`src/rtl/dct_seq_dma_pkg.sv`:
```
// rtl/dct_seq_dma_pkg.sv - shared types and DCT register map for the DCT job sequencer
package dct_seq_pkg;

    localparam int SEQ_ADDR_W = 16;
    localparam int SEQ_NBITS  = 16;

    localparam logic [7:0] DCT_ADDR_START = 8'd0;
    localparam logic [7:0] DCT_ADDR_DATA  = 8'd1;
    localparam logic [7:0] DCT_ADDR_SETQ  = 8'd2;

    typedef enum logic [2:0] {
        ST_IDLE,
        ST_SETQ,
        ST_START,
        ST_FETCH,
        ST_PUSH,
        ST_RDBACK,
        ST_STORE,
        ST_FIN
    } seq_state_t;

    typedef struct packed {
        logic [SEQ_ADDR_W-1:0] src;
        logic [SEQ_ADDR_W-1:0] dst;
        logic [2:0]            log2n;
        logic [SEQ_NBITS-1:0]  m;
    } seq_job_t;

endpackage

```
`src/rtl/dct_seq_dma_if.sv`:
```
// rtl/dct_seq_dma_if.sv - data memory port and DCT Avalon slave port seen by the sequencer
interface dct_seq_dma_if #(
    parameter int NBITS  = 16,
    parameter int ADDR_W = 16
) ();

    logic [ADDR_W-1:0] mem_addr;
    logic              mem_read;
    logic [NBITS-1:0]  mem_rdata;
    logic              mem_write;
    logic [NBITS-1:0]  mem_wdata;
    logic [7:0]        dct_address;
    logic              dct_read;
    logic              dct_write;
    logic [NBITS-1:0]  dct_writedata;
    logic [NBITS-1:0]  dct_readdata;
    logic              dct_done;

    modport master (
        output mem_addr, mem_read, mem_write, mem_wdata,
        output dct_address, dct_read, dct_write, dct_writedata,
        input  mem_rdata, dct_readdata, dct_done
    );

    modport slave (
        input  mem_addr, mem_read, mem_write, mem_wdata,
        input  dct_address, dct_read, dct_write, dct_writedata,
        output mem_rdata, dct_readdata, dct_done
    );

endinterface

```
`src/rtl/dct_seq_dma.sv`:
```
// rtl/dct_seq_dma.sv - one-job DCT sequencer: load samples, read coefficients, store results
// Optional readback stall watchdog enabled by defining DCT_SEQ_TIMEOUT_EN.
module dct_seq_dma
    import dct_seq_pkg::*;
#(
    parameter int MAX_SIZE       = 64,
    parameter int LOG2_MAX       = $clog2(MAX_SIZE),
    parameter int NBITS          = SEQ_NBITS,
    parameter int ADDR_W         = SEQ_ADDR_W,
    parameter int TIMEOUT_CYCLES = 4096
) (
    input  logic              clk,
    input  logic              reset,
    input  logic              cmd_valid,
    output logic              cmd_ready,
    input  logic [ADDR_W-1:0] cmd_src,
    input  logic [ADDR_W-1:0] cmd_dst,
    input  logic [2:0]        cmd_log2n,
    input  logic [NBITS-1:0]  cmd_m,
    output logic              busy,
    output logic              job_done,
    output logic              job_err,
    dct_seq_dma_if.master     bus
);

    localparam int KW = LOG2_MAX;

    // The job register is packed at package widths, so the ports must agree.
    if (NBITS != SEQ_NBITS || ADDR_W != SEQ_ADDR_W) begin : g_bad_width
        $error("dct_seq_dma: NBITS/ADDR_W differ from dct_seq_pkg job widths");
    end
    if (TIMEOUT_CYCLES < 2) begin : g_bad_timeout
        $error("dct_seq_dma: TIMEOUT_CYCLES must be at least 2");
    end

    seq_state_t       state_q, state_d;
    seq_job_t         job_q;
    logic [KW-1:0]    k_q;
    logic [KW-1:0]    n_m1_q;
    logic [NBITS-1:0] hold_q;
    logic             err_q;
    logic             accept;
    logic             bad_size;
    logic             last;

    assign cmd_ready = (state_q == ST_IDLE) || (state_q == ST_FIN);
    assign busy      = !cmd_ready;
    assign job_done  = (state_q == ST_FIN);
    assign job_err   = err_q;
    assign accept    = cmd_valid && cmd_ready;
    assign bad_size  = (cmd_log2n == 3'd0) || (int'(cmd_log2n) > LOG2_MAX);
    assign last      = (k_q == n_m1_q);

`ifdef DCT_SEQ_TIMEOUT_EN
    localparam int SW = $clog2(TIMEOUT_CYCLES);
    logic [SW-1:0] stall_q;
    logic          timeout;

    assign timeout = (state_q == ST_RDBACK) && !bus.dct_done
                     && (stall_q == SW'(TIMEOUT_CYCLES - 1));

    // Held at zero outside RDBACK, so each coefficient starts a fresh count.
    always_ff @(posedge clk or posedge reset) begin
        if (reset) begin
            stall_q <= '0;
        end else if (state_q == ST_RDBACK && !bus.dct_done) begin
            stall_q <= stall_q + 1'b1;
        end else begin
            stall_q <= '0;
        end
    end
`endif

    always_ff @(posedge clk or posedge reset) begin
        if (reset) begin
            state_q <= ST_IDLE;
        end else begin
            state_q <= state_d;
        end
    end

    always_comb begin
        state_d           = state_q;
        bus.mem_addr      = '0;
        bus.mem_read      = 1'b0;
        bus.mem_write     = 1'b0;
        bus.mem_wdata     = '0;
        bus.dct_address   = '0;
        bus.dct_read      = 1'b0;
        bus.dct_write     = 1'b0;
        bus.dct_writedata = '0;
        case (state_q)
            ST_IDLE, ST_FIN: begin
                state_d = (accept && !bad_size) ? ST_SETQ : ST_IDLE;
            end
            ST_SETQ: begin
                bus.dct_write     = 1'b1;
                bus.dct_address   = DCT_ADDR_SETQ;
                bus.dct_writedata = job_q.m;
                state_d           = ST_START;
            end
            ST_START: begin
                bus.dct_write     = 1'b1;
                bus.dct_address   = DCT_ADDR_START;
                bus.dct_writedata = NBITS'(job_q.log2n);
                state_d           = ST_FETCH;
            end
            ST_FETCH: begin
                bus.mem_read = 1'b1;
                bus.mem_addr = job_q.src + ADDR_W'(k_q);
                state_d      = ST_PUSH;
            end
            ST_PUSH: begin
                bus.dct_write     = 1'b1;
                bus.dct_address   = DCT_ADDR_DATA;
                bus.dct_writedata = bus.mem_rdata;
                state_d           = last ? ST_RDBACK : ST_FETCH;
            end
            ST_RDBACK: begin
                bus.dct_read    = 1'b1;
                bus.dct_address = 8'(k_q);
                if (bus.dct_done) begin
                    state_d = ST_STORE;
                end
`ifdef DCT_SEQ_TIMEOUT_EN
                else if (timeout) begin
                    state_d = ST_IDLE;
                end
`endif
            end
            ST_STORE: begin
                bus.mem_write = 1'b1;
                bus.mem_addr  = job_q.dst + ADDR_W'(k_q);
                bus.mem_wdata = hold_q;
                state_d       = last ? ST_FIN : ST_RDBACK;
            end
            default: state_d = ST_IDLE;
        endcase
    end

    always_ff @(posedge clk or posedge reset) begin
        if (reset) begin
            job_q  <= '0;
            k_q    <= '0;
            n_m1_q <= '0;
            hold_q <= '0;
            err_q  <= 1'b0;
        end else begin
            err_q <= 1'b0;
            case (state_q)
                ST_IDLE, ST_FIN: begin
                    if (accept) begin
                        job_q  <= '{src: cmd_src, dst: cmd_dst, log2n: cmd_log2n, m: cmd_m};
                        n_m1_q <= KW'((32'd1 << cmd_log2n) - 32'd1);
                        k_q    <= '0;
                        err_q  <= bad_size;
                    end
                end
                ST_PUSH: k_q <= last ? '0 : k_q + 1'b1;
                ST_RDBACK: begin
                    if (bus.dct_done) begin
                        hold_q <= bus.dct_readdata;
                    end
`ifdef DCT_SEQ_TIMEOUT_EN
                    else if (timeout) begin
                        err_q <= 1'b1;
                    end
`endif
                end
                ST_STORE: k_q <= k_q + 1'b1;
                default: ;
            endcase
        end
    end

endmodule

```
`src/flat_wrapper.sv`:
```
// flat-port wrapper written by rule: the top's interface ports become plain ports
module dct_seq_dma_flat import dct_seq_pkg::*;
#(
    parameter int MAX_SIZE       = 64,
    parameter int LOG2_MAX       = $clog2(MAX_SIZE),
    parameter int NBITS          = SEQ_NBITS,
    parameter int ADDR_W         = SEQ_ADDR_W,
    parameter int TIMEOUT_CYCLES = 4096
)
  (clk, reset, cmd_valid, cmd_ready, cmd_src, cmd_dst, cmd_log2n, cmd_m, busy, job_done, job_err, bus_mem_addr, bus_mem_read, bus_mem_write, bus_mem_wdata, bus_dct_address, bus_dct_read, bus_dct_write, bus_dct_writedata, bus_mem_rdata, bus_dct_readdata, bus_dct_done);
  dct_seq_dma_if #(.NBITS(NBITS), .ADDR_W(ADDR_W)) bus_i ();
  input  logic clk;
  input  logic reset;
  input  logic cmd_valid;
  output logic cmd_ready;
  input  logic [ADDR_W-1:0] cmd_src;
  input  logic [ADDR_W-1:0] cmd_dst;
  input  logic [2:0] cmd_log2n;
  input  logic [NBITS-1:0] cmd_m;
  output logic busy;
  output logic job_done;
  output logic job_err;
  output wire logic [$bits(bus_i.mem_addr)-1:0] bus_mem_addr;
  output wire logic [$bits(bus_i.mem_read)-1:0] bus_mem_read;
  output wire logic [$bits(bus_i.mem_write)-1:0] bus_mem_write;
  output wire logic [$bits(bus_i.mem_wdata)-1:0] bus_mem_wdata;
  output wire logic [$bits(bus_i.dct_address)-1:0] bus_dct_address;
  output wire logic [$bits(bus_i.dct_read)-1:0] bus_dct_read;
  output wire logic [$bits(bus_i.dct_write)-1:0] bus_dct_write;
  output wire logic [$bits(bus_i.dct_writedata)-1:0] bus_dct_writedata;
  input wire logic [$bits(bus_i.mem_rdata)-1:0] bus_mem_rdata;
  input wire logic [$bits(bus_i.dct_readdata)-1:0] bus_dct_readdata;
  input wire logic [$bits(bus_i.dct_done)-1:0] bus_dct_done;
  assign bus_mem_addr = bus_i.mem_addr;
  assign bus_mem_read = bus_i.mem_read;
  assign bus_mem_write = bus_i.mem_write;
  assign bus_mem_wdata = bus_i.mem_wdata;
  assign bus_dct_address = bus_i.dct_address;
  assign bus_dct_read = bus_i.dct_read;
  assign bus_dct_write = bus_i.dct_write;
  assign bus_dct_writedata = bus_i.dct_writedata;
  assign bus_i.mem_rdata = bus_mem_rdata;
  assign bus_i.dct_readdata = bus_dct_readdata;
  assign bus_i.dct_done = bus_dct_done;
  dct_seq_dma #(.MAX_SIZE(MAX_SIZE), .LOG2_MAX(LOG2_MAX), .NBITS(NBITS), .ADDR_W(ADDR_W), .TIMEOUT_CYCLES(TIMEOUT_CYCLES)) u_core (.clk(clk), .reset(reset), .cmd_valid(cmd_valid), .cmd_ready(cmd_ready), .cmd_src(cmd_src), .cmd_dst(cmd_dst), .cmd_log2n(cmd_log2n), .cmd_m(cmd_m), .busy(busy), .job_done(job_done), .job_err(job_err), .bus(bus_i));
endmodule
```
`config.mk`:
```
export PLATFORM = ihp-sg13g2
export DESIGN_NAME = dct_seq_dma_flat
export DESIGN_NICKNAME = d
export VERILOG_FILES = /design/src/rtl/dct_seq_dma_pkg.sv /design/src/rtl/dct_seq_dma_if.sv /design/src/rtl/dct_seq_dma.sv /design/src/flat_wrapper.sv
export SDC_FILE = /design/constraint.sdc
export NUM_CORES = 1
export LEC_CHECK = 0
export BUFFER_PORTS_ARGS = -buffer_cell sg13g2_buf_2
export CORE_ASPECT_RATIO = 1.75
export CORE_MARGIN = 25
export CORE_UTILIZATION = 25
export DETAILED_ROUTE_END_ITERATION = 10
export PLACE_DENSITY = 0.51
export SKIP_LAST_GASP = 1
export SYNTH_ARGS = -nofsm -noshare
export SYNTH_HDL_FRONTEND = slang
export SYNTH_SLANG_ARGS = --single-unit
```
`constraint.sdc`:
```
create_clock -name clk -period 2 [get_ports clk]
set_clock_uncertainty 0.15 [all_clocks]
set_input_delay 0 -clock clk [delete_from_list [all_inputs] [get_ports clk]]
set_output_delay 0 -clock clk [all_outputs]
set_load 0.1 [all_outputs]
```
==> key figures, run 1 <==
Worst hold path
  – Cells on Worst Hold Path: 3
  – Worst Min Path Start: cmd_m[0]
  – Hold worst-path end: u_core.job_q[0]$_DFFE_PP0P_
  – Min-Delay Path Class: in -> reg

Floorplan
  – IO Pins: 151
  – DIE WIDTH: 191 microns
  – Core footprint: 34000 sq um
  – FP Rows: 64
  – Die Ht: 297 microns
  – Die ar.: 56800 sq um
  – Initial core utilization: 0.256
  – TAP cells: 0

Clock tree
  – Htree depth: 4
  – Sinks on Clock Net: 82
  – CTS tree: done
  – Clock Path Buffers: 2
  – Clock Latency Late Sink: 300 ps
  – Worst-path clk slew: 30 ps
  – Root Driver: buf_8
  – Total CTS buffers: 17

Setup path
  – Arr. time, crit path: 2030 ps
  – Peak fanout along the critical path: 8
  – Worst R2R End: u_core.job_q[3]$_DFFE_PP0P_
  – CP Launch Type: register
  – Critical path class: reg -> out
  – R2r setup slk: 190 ps
  – Reg2reg path depth: 9
  – Crit. End Element: primary output
  – CP required: 1850 ps
  – Reg2reg start: u_core.state_q[0]$_DFFE_PP0P_

Synth
  – Synthesized flop and latch total: 82
  – Count leader, synth: dfrbpq_1
  – Synth area leaders: dfrbpq_1 46%, mux2_1 15%, o21ai_1 4.3%, and2_1 3.8%, nand2_1 3.6%
  – Synthesized cell area: 8720 sq um
  – Share of the synthesized area in the top cell type: 0.461
  – Commonest cells post-synth: 82 x dfrbpq_1, 72 x mux2_1, 43 x nand2_1, 41 x nor2_1, 41 x o21ai_1
  – Unique cell type count in the Yosys netlist: 32
  – Simple-Gate Fraction of Synth Area: 0.172
  – Largest family of logic cells by synthesized area: simple AND/OR/NAND/NOR gates
  – Sequential area share after synthesis: 0.461
  – Prevailing post-synth register cell: dfrbpq_1
  – Avg Cell Area, Syn: 16.6 sq um
  – Yosys warning total: 1
  – Synth area leader: dfrbpq_1
  – Cells after synthesis: 525
  – Compound-Gate Fraction of Synth Area: 0.126
  – Multiplexer area fraction after synthesis: 0.150
  – Xor/xnor cell area share of the yosys netlist: 0.0300

Final layout
  – Filler cells: 2127
  – Fin cells: 811
  – Share of cells above drive strength 1: 0.253
  – Nets: 886
  – N_diodes: 0
  – Multi-input logic area: 4240 sq um
  – Post-layout util: 0.384
  – Register Area: 4020 sq um
  – Final instance area: 13000 sq um
  – Area growth, synth to finish: 49.6%

Power
  – Maximum vdd drop: 18.5 mV
  – Static Leakage: 1420 nW
  – Psw: 0.687 mW
  – P per Cell Area: 324 nW/um^2
  – Internal: 3.54 mW
  – Clock share of power: 0.419
  – Logic pwr share: 0.063
  – Net Sw Frac: 0.162
  – Sequential share of power: 0.518
  – Tot Pwr: 4.23 mW

Place
  – Final estimated routing congestion in global placement: 0.569
  – Detail Placement HPWL: 18800 microns
  – Placed Instances: 690
  – Dpl ws: -28.6 ps
  – IO Port Bufs: 148
  – Dpl cell area: 10800 sq um

Detailed routing
  – Drt first-iter violations: 199
  – Residual DRC count: 0
  – Via Count: 4509
  – Routed WL per cell: 28.9 microns
  – Pre-antenna DRT Iters: 4
  – Final WL: 23400 microns
  – Final ANT Viol Nets: 0
  – Vias/cell: 5.56

Run status
  – Violated checks: fanout limit, setup timing
  – Status: complete, but fails checks

Job
  – Max-capacitance violation count: 0

STA
  – Sum Neg Setup Slack: -1110 ps
  – Final critical-path share of the clock period: 1.09
  – Final setup viols: 12
  – Fin crit period: 2180 ps
  – Hold violation count in the final report: 0
  – Min Hold Slack: 106 ps
  – Relative slew slack: 0.882
  – Final WS setup: -175 ps
  – Tightest Pin Transition: 295 ps
  – Unrepaired setup endpoints after global routing: yes
  – Max-fanout violation count: 1
  – Count of pins over their slew limit: 0
  – Peak Freq: 460 MHz

Global routing
  – Largest net degree at the start of global routing: 17
  – Total gr overflow: 0
  – GRT Total Usage: 0.0556
  – Initial antenna violation count: 0
  – Vias in the first global route: 4716
  – First-pass GRT wire length: 34700 microns
-- layer usage --
layer,vias to the layer above,wire length [microns],GRT usage
Metal3,67,10400,0.0880
Metal5,-,3,0
Metal2,2014,12600,0.139
Metal4,2,347,0
Metal1,2426,-,-
-- final cells by class --
| type | count | area share |
|---|---|---|
| multi-input combinational | 374 | 0.325 |
| sequential | 82 | 0.308 |
| timing repair buffer | 301 | 0.294 |
| clock buffer | 17 | 0.0574 |
| inverter | 21 | 0.00876 |
| clock inverter | 14 | 0.00584 |
| tie | 2 | 0.00111 |
-- cells by family (layout without fill, tap and decap cells) --
kind of cell / after synthesis / in the layout
xor gates and xnor gates: 18 / 18
buffers and inverters: 68 / 353
DFF: 82 / 82
other: 1 / 2
muxes: 72 / 72
AOI/OAI and AO/OA: 108 / 108
and+or+nand+nor: 176 / 176
-- state kept, by name, summed over array words and instances, names as in the netlist --
signal	cells
u_core.job_q	51
u_core.hold_q	16
u_core.k_q	6
u_core.n_m1_q	5
u_core.state_q	3
u_core.job_err	1
-- worst max path at each step --
stage,cells after the start,endpoint,start
2_1_floorplan,11,bus_mem_addr[11],u_core.state_q[0]$_DFFE_PP0P_
5_1_grt,11,bus_mem_addr[9],u_core.state_q[2]$_DFFE_PP0P_
3_3_place_gp,10,bus_mem_addr[10],u_core.state_q[2]$_DFFE_PP0P_
4_1_cts,12,bus_mem_addr[11],u_core.state_q[0]$_DFFE_PP0P_
6_report,12,bus_mem_addr[10],u_core.state_q[0]$_DFFE_PP0P_
3_5_place_dp,10,bus_mem_addr[10],u_core.state_q[0]$_DFFE_PP0P_
-- worst max-delay path, cell delays in order (launching register included) --
cell and delay [ps]:
dfrbpq_1 170, nand3b_1 130, buf_4 130, mux2_1 130, nand2b_2 110, a221oi_1 150, buf_2 130, buf_1 70
a21o_2 120, nand2_2 90, xnor2_1 110, o21ai_1 230, buf_16 160
-- cells in the final DEF (no fill, tap or decap), types with 3 or more instances in the layout --
master | synthesis | final
dlygate4sd3_1 | 0 | 72
a21oi_1 | 25 | 17
o21ai_1 | 41 | 41
buf_1 | 37 | 67
inv_1 | 21 | 35
or2_1 | 3 | 3
nor3_1 | 8 | 8
a22oi_1 | 28 | 28
buf_16 | 0 | 31
nor2_1 | 41 | 38
and2_1 | 37 | 37
nor2_2 | 1 | 4
nand2_1 | 43 | 42
xnor2_1 | 10 | 10
nand2b_2 | 1 | 3
nand2b_1 | 8 | 6
buf_2 | 3 | 131
a221oi_1 | 4 | 4
nand4_1 | 5 | 5
a21o_1 | 6 | 5
and3_1 | 4 | 4
dfrbpq_1 | 82 | 82
nand3_1 | 11 | 11
xor2_1 | 8 | 8
nor2b_1 | 8 | 6
buf_8 | 3 | 9
mux2_1 | 72 | 70
a21oi_2 | 4 | 12
buf_4 | 4 | 8
-- power by group through the flow --
stage                     combinational [mW]  clock (mW)  sequential [mW]
final                                  0.267        1.78             2.19
after CTS                              0.268        1.82             2.19
after global routing                   0.285        1.89             2.19
after detailed placement               0.181           0             2.21
after global placement                 0.180           0             2.21
after floorplan                       0.0924           0             2.21
-- what timing repair did --
| action | 4_1_cts | 5_1_grt |
|---|---|---|
| hold buffers | 72 | 0 |
| setup buffers | 16 | 4 |
| gates cloned | 0 | 0 |
| endpoints found under the setup margin | 14 | 32 |
| pin swaps | 11 | 15 |
| resized for setup | 7 | 19 |
| hold endpoints to repair | 78 | 0 |
Note: power is estimated with default switching activity, not from simulation.
==> run 2: changes to the inputs <==
Clock period 2 ns to 2.5 ns, I/O delays scaled along.
==> run 2 against run 1 <==
Compared with the run above:
- critical path depth is 2 lower
- final area decreased by 4.4%
- highest routed layer unchanged
- largest power group unchanged
- utilization down 1.7 points
- the run ends with fanout limit unresolved
- sequential cell count is the same
- register-to-register slack better by 240 ps
- sequential share of layout area is 1.4 points higher
- final cell count fell by 2.5%
- non-clock buffer count down 20
- clock power down 19%
==> key figures, run 2 (same netlist as run 1, synthesis figures left out) <==
Run status
  – Status: complete, but fails checks
  – Violated checks: fanout limit

Detailed routing
  – Final WL: 23700 microns
  – Drt first-iter violations: 231
  – Via Count: 4490
  – Pre-antenna DRT Iters: 4
  – Metal4 WL: 787 microns
  – DR WL Metal3: 10500 microns
  – Residual DRC count: 0
  – Vias/cell: 5.68
  – Routed WL per cell: 30.0 microns
  – Final ANT Viol Nets: 0
  – Wl on Metal2: 12400 microns

STA
  – Unrepaired setup endpoints after global routing: no
  – Sum Neg Setup Slack: 0 ps
  – Final setup viols: 0
  – Tightest Pin Transition: 376 ps
  – Final WS setup: 194 ps
  – Fin crit period: 2310 ps
  – Peak Freq: 434 MHz
  – Final critical-path share of the clock period: 0.923
  – Relative slew slack: 0.850
  – Count of pins over their slew limit: 0
  – Max-fanout violation count: 1
  – Min Hold Slack: 108 ps
  – Hold violation count in the final report: 0

Floorplan
  – DIE WIDTH: 191 microns
  – Initial core utilization: 0.256
  – Die ar.: 56800 sq um
  – TAP cells: 0
  – Core footprint: 34000 sq um
  – IO Pins: 151
  – Die Ht: 297 microns
  – FP Rows: 64

Job
  – Max-capacitance violation count: 0

Global routing
  – Vias in the first global route: 4731
  – Largest net degree at the start of global routing: 17
  – First-pass GRT wire length: 35100 microns
  – Initial antenna violation count: 0
  – Total gr overflow: 0
  – GRT Total Usage: 0.0565

Setup path
  – CP required: 2350 ps
  – Peak fanout along the critical path: 8
  – R2r setup slk: 430 ps
  – CP peak stage delay: 310 ps
  – Reg2reg start: u_core.state_q[2]$_DFFE_PP0P_
  – Critical path class: reg -> out
  – CP Launch Type: register
  – Delay-heaviest family, CP: compound AO/OA/AOI/OAI gates
  – WP buf/inv: 2
  – Crit. End Element: primary output
  – Reg2reg path depth: 9
  – Arr. time, crit path: 2160 ps
  – Critical-path cell list: nand3b_1 -> buf_2 -> mux2_1 -> nor2b_1 -> nand2_1 -> a21o_2 -> nand2_2 -> a22oi_1 -> a221oi_1 -> buf_16
  – Worst R2R End: u_core.job_q[43]$_DFFE_PP0P_
  – Slowest CP cell: a221oi_1

Power
  – Internal: 2.83 mW
  – Clock share of power: 0.422
  – Static Leakage: 1440 nW
  – Tot Pwr: 3.40 mW
  – Net Sw Frac: 0.167
  – Logic pwr share: 0.063
  – Psw: 0.568 mW
  – P per Cell Area: 273 nW/um^2
  – Maximum vdd drop: 5.87 mV
  – Sequential share of power: 0.515

Final layout
  – Most frequent cells in the layout: 145 x buf_2, 82 x dfrbpq_1, 76 x dlygate4sd3_1, 72 x mux2_1, 50 x buf_1
  – Area growth, synth to finish: 43.0%
  – Biggest register: u_core.job_q
  – Most common cell after layout, fill and taps aside: buf_2
  – N_diodes: 0
  – Flip-flop count of the largest register after layout: 51
  – Share of cells above drive strength 1: 0.228
  – Nets: 866
  – Largest regs: u_core.job_q: 51 flops, u_core.hold_q: 16 flops, u_core.k_q: 6 flops
  – Filler cells: 2170

Clock tree
  – Worst-path clk slew: 30 ps
  – Root Driver: buf_8
  – Sinks on Clock Net: 82
  – Clock Latency Late Sink: 300 ps
  – Htree depth: 4
  – Clock Path Buffers: 2
  – Total CTS buffers: 17
  – CTS tree: done

Place
  – Final estimated routing congestion in global placement: 0.575
  – IO Port Bufs: 148
  – Dpl ws: 346 ps
  – Detail Placement HPWL: 19000 microns

Worst hold path
  – Hold worst-path end: u_core.job_q[1]$_DFFE_PP0P_
  – Cells on Worst Hold Path: 3
  – Worst Min Path Start: cmd_m[1]
  – Min-Delay Path Class: in -> reg
## run 2: changes by cell type in the layout (fill, tap and decap cells not counted), moves of 6 or more
cell,before,now
a21oi_1,17,25
buf_1,67,50
buf_4,8,1
buf_16,31,25
buf_2,131,145
a21oi_2,12,4
buf_8,9,1
## run 2: metal layers
metal / track usage / vias to the layer above / part of all wire
Metal1: - / 2390 / -
Metal2: 0.141 / 1995 / 0.52
Metal3: 0.0897 / 103 / 0.44
Metal4: 0 / 2 / 0.033
Metal5: 0 / - / 0.000084
## run 2: how the worst max path moves through the flow
stage | start | end | slack (ps) | cells after the start
2_1_floorplan | u_core.state_q[0]$_DFFE_PP0P_ | bus_mem_addr[11] | 150 | 12
3_3_place_gp | u_core.state_q[2]$_DFFE_PP0P_ | bus_mem_addr[9] | 350 | 10
3_5_place_dp | u_core.state_q[1]$_DFFE_PP0P_ | bus_mem_addr[9] | 350 | 10
4_1_cts | u_core.state_q[1]$_DFFE_PP0P_ | bus_mem_addr[11] | 60 | 10
5_1_grt | u_core.state_q[1]$_DFFE_PP0P_ | bus_mem_addr[11] | 20 | 10
6_report | u_core.state_q[2]$_DFFE_PP0P_ | bus_mem_addr[11] | 190 | 10
## run 2: timing repair
action	CTS	global route
endpoints found under the setup margin	1	10
gates resized for setup	0	3
gates cloned	0	0
endpoints found under the hold margin	79	0
pin swaps	1	4
hold buffers	76	0
setup buffers	2	2
## run 2: final cells by class
| cell class | instances | area, sq um | share of cell area |
|---|---|---|---|
| Sequential cell | 82 | 4020 | 0.322 |
| Timing Repair Buffer | 281 | 3340 | 0.268 |
| Clock inverter | 14 | 76.2 | 0.00611 |
| Tie cell | 2 | 14.5 | 0.00116 |
| Inverter | 21 | 114 | 0.00916 |
| Multi-Input combinational cell | 374 | 4160 | 0.334 |
| Clock buffer | 17 | 749 | 0.0601 |
## run 2: worst min-delay path, cell delays in order
cell,delay (ps)
dlygate4sd3_1,340
buf_2,70
mux2_1,80
## run 2: metrics by stage
step | utilization | cells | area (sq um)
finish | 0.367 | 791 | 12500
global route | 0.367 | 791 | 12500
CTS | 0.366 | 789 | 12400
detailed placement | 0.305 | 680 | 10400
global placement | 0.305 | 680 | 10400
floorplan | - | 526 | 8730
## run 2: power groups by stage
stage                     sequential, mW  clock [mW]  combinational (mW)
after detailed placement            1.77           0               0.143
after global placement              1.77           0               0.143
after CTS                           1.75        1.48               0.214
after global routing                1.75        1.53               0.226
final                               1.75        1.44               0.214
after floorplan                     1.77           0              0.0739
==> run 3: changes to the inputs <==
==> constraint.sdc (replaced) <==
create_clock -name clk -period 2.5 [get_ports clk]
set_clock_uncertainty 0.15 [all_clocks]
set_input_delay 0.125 -clock clk [delete_from_list [all_inputs] [get_ports clk]]
set_output_delay 0.125 -clock clk [all_outputs]
set_load 0.1 [all_outputs]
==> run 3 against run 2 <==
Compared with the run above:
- the flow still finishes with violations (fanout limit)
- hold slack worse by 66 ps
- sequential power about the same
- non-clock buffer count up 22
- clock power about the same
- routed wire length up 0.86%
- combinational power about the same
- first-iteration DRC count up 4.3%
- critical path depth up 3
- power down 0.54%
- sequential cell count unchanged
- final area up 2.4%
- highest routed layer is now Metal4
==> key figures, run 3 (same netlist as run 1, synthesis figures left out) <==
Clock tree
  – Total CTS buffers: 17
  – Htree depth: 4
  – CTS tree: done
  – Root Driver: buf_8
  – Clock Path Buffers: 2
  – Sinks on Clock Net: 82
  – Worst-path clk slew: 30 ps
  – Clock Latency Late Sink: 290 ps

Power
  – Clock share of power: 0.419
  – Logic pwr share: 0.063
  – Maximum vdd drop: 4.05 mV
  – Psw: 0.550 mW
  – Net Sw Frac: 0.162
  – Sequential share of power: 0.518
  – Static Leakage: 1430 nW
  – Tot Pwr: 3.39 mW
  – Internal: 2.83 mW
  – P per Cell Area: 265 nW/um^2

STA
  – Count of pins over their slew limit: 0
  – Fin crit period: 2410 ps
  – Relative slew slack: 0.835
  – Final setup viols: 0
  – Hold violation count in the final report: 0
  – Peak Freq: 415 MHz
  – Tightest Pin Transition: 414 ps
  – Max-fanout violation count: 1
  – Final critical-path share of the clock period: 0.963
  – Unrepaired setup endpoints after global routing: yes

Detailed routing
  – Routed WL per cell: 29.4 microns
  – Final WL: 23900 microns
  – Residual DRC count: 0
  – Via Count: 4557
  – Final ANT Viol Nets: 0
  – Vias/cell: 5.61
  – Drt first-iter violations: 241
  – Pre-antenna DRT Iters: 5

Global routing
  – First-pass GRT wire length: 35000 microns
  – Total gr overflow: 0
  – Initial antenna violation count: 0
  – GRT Total Usage: 0.0565
  – Largest net degree at the start of global routing: 17
  – Vias in the first global route: 4694

Place
  – IO Port Bufs: 148
  – Placed Instances: 680
  – Final estimated routing congestion in global placement: 0.567
  – Dpl cell area: 10500 sq um
  – Detail Placement HPWL: 19100 microns

Setup path
  – CP required: 2230 ps
  – Critical-path cell list: nand3b_1 -> buf_2 -> buf_1 -> a21o_1 -> a22oi_1 -> buf_2 -> nand2_2 -> a21oi_2 -> o21ai_1 -> buf_2 -> o21ai_1 -> nand4_1 -> buf_16
  – CP Launch Type: register
  – Peak fanout along the critical path: 6
  – Delay-heaviest family, CP: buffers and inverters
  – Crit. End Element: primary output
  – Slowest CP cell: nand4_1
  – Arr. time, crit path: 2130 ps
  – CP peak stage delay: 240 ps
  – Critical path class: reg -> out
  – WP buf/inv: 5
  – Most used cell, CP: buf_2

Floorplan
  – FP Rows: 64
  – Initial core utilization: 0.256
  – IO Pins: 151
  – Die ar.: 56800 sq um
  – Core footprint: 34000 sq um
  – TAP cells: 0
  – DIE WIDTH: 191 microns
  – Die Ht: 297 microns

Worst hold path
  – Min-Delay Path Class: in -> async

Final layout
  – Flip-flop count of the largest register after layout: 51
  – Share of cells above drive strength 1: 0.239
  – Most common cell after layout, fill and taps aside: buf_2
  – Largest regs: u_core.job_q: 51 flops, u_core.hold_q: 16 flops, u_core.k_q: 6 flops
  – Nets: 888
  – Area growth, synth to finish: 46.4%
  – Post-layout util: 0.375
  – Biggest register: u_core.job_q
  – Most frequent cells in the layout: 143 x buf_2, 79 x dfrbpq_1, 76 x buf_1, 71 x mux2_1, 70 x dlygate4sd3_1
  – N_diodes: 0
  – Final instance area: 12800 sq um
  – Fin cells: 813

Job
  – Max-capacitance violation count: 0

Run status
  – Status: complete, but fails checks
  – Violated checks: fanout limit
run 3: final cells by class:
type | count | area, sq um
sequential | 82 | 4020
tie | 2 | 14.5
inverter | 21 | 114
fill | 2168 | 21300
timing repair buffer | 303 | 3600
clock buffer | 17 | 749
multi-input combinational | 374 | 4200
clock inverter | 14 | 76.2
run 3: timing repair:
action                                 in CTS  in global routing
hold buffers                               70                  0
cloned                                      0                  0
resized for setup                           8                 11
setup buffers                              11                 22
pin swaps                                   5                 13
endpoints found under the hold margin      75                  0
setup endpoints to repair                   9                  8
run 3: worst paths after layout:
kind,startpoint,end,slack (ps),cells after the start
max in group asynchronous,reset,u_core.k_q[2]$_DFFE_PP0P_,1550,4
worst min-delay path,reset,u_core.job_q[11]$_DFFE_PP0P_,40,2
worst max-delay path,u_core.state_q[0]$_DFFE_PP0P_,bus_mem_addr[9],90,13
worst max register to register,u_core.state_q[0]$_DFFE_PP0P_,u_core.job_q[40]$_DFFE_PP0P_,650,10
worst min register to register,u_core.n_m1_q[4]$_DFFE_PP0P_,u_core.n_m1_q[4]$_DFFE_PP0P_,150,2
min in group clk,u_core.n_m1_q[4]$_DFFE_PP0P_,u_core.n_m1_q[4]$_DFFE_PP0P_,150,2
run 3: per-layer routing:
layer / track usage / vias to the layer above / routed length, microns
Metal2: 0.145 / 2047 / 13000
Metal1: - / 2429 / -
Metal3: 0.0861 / 81 / 10300
Metal5: 0 / - / 0
Metal4: 0.000618 / 0 / 585
run 3: power groups by stage:
stage	Sequential (mW)	Clock [mW]	Combinational [mW]
detailed placement	1.77	0	0.144
CTS	1.75	1.45	0.214
finish	1.75	1.42	0.213
global route	1.75	1.51	0.226
floorplan	1.77	0	0.0739
global placement	1.77	0	0.144
run 3: stage by stage:
stage | setup slack (ps) | hold WS [ps] | setup TNS (ps)
final | 92.7 | 41.7 | 0
after global routing | -82.0 | 35.7 | -268
after CTS | 19.8 | 39.5 | 0
after detailed placement | 22.5 | 136 | 0
after global placement | 87.2 | 131 | 0
after floorplan | 21.7 | 70.6 | 0
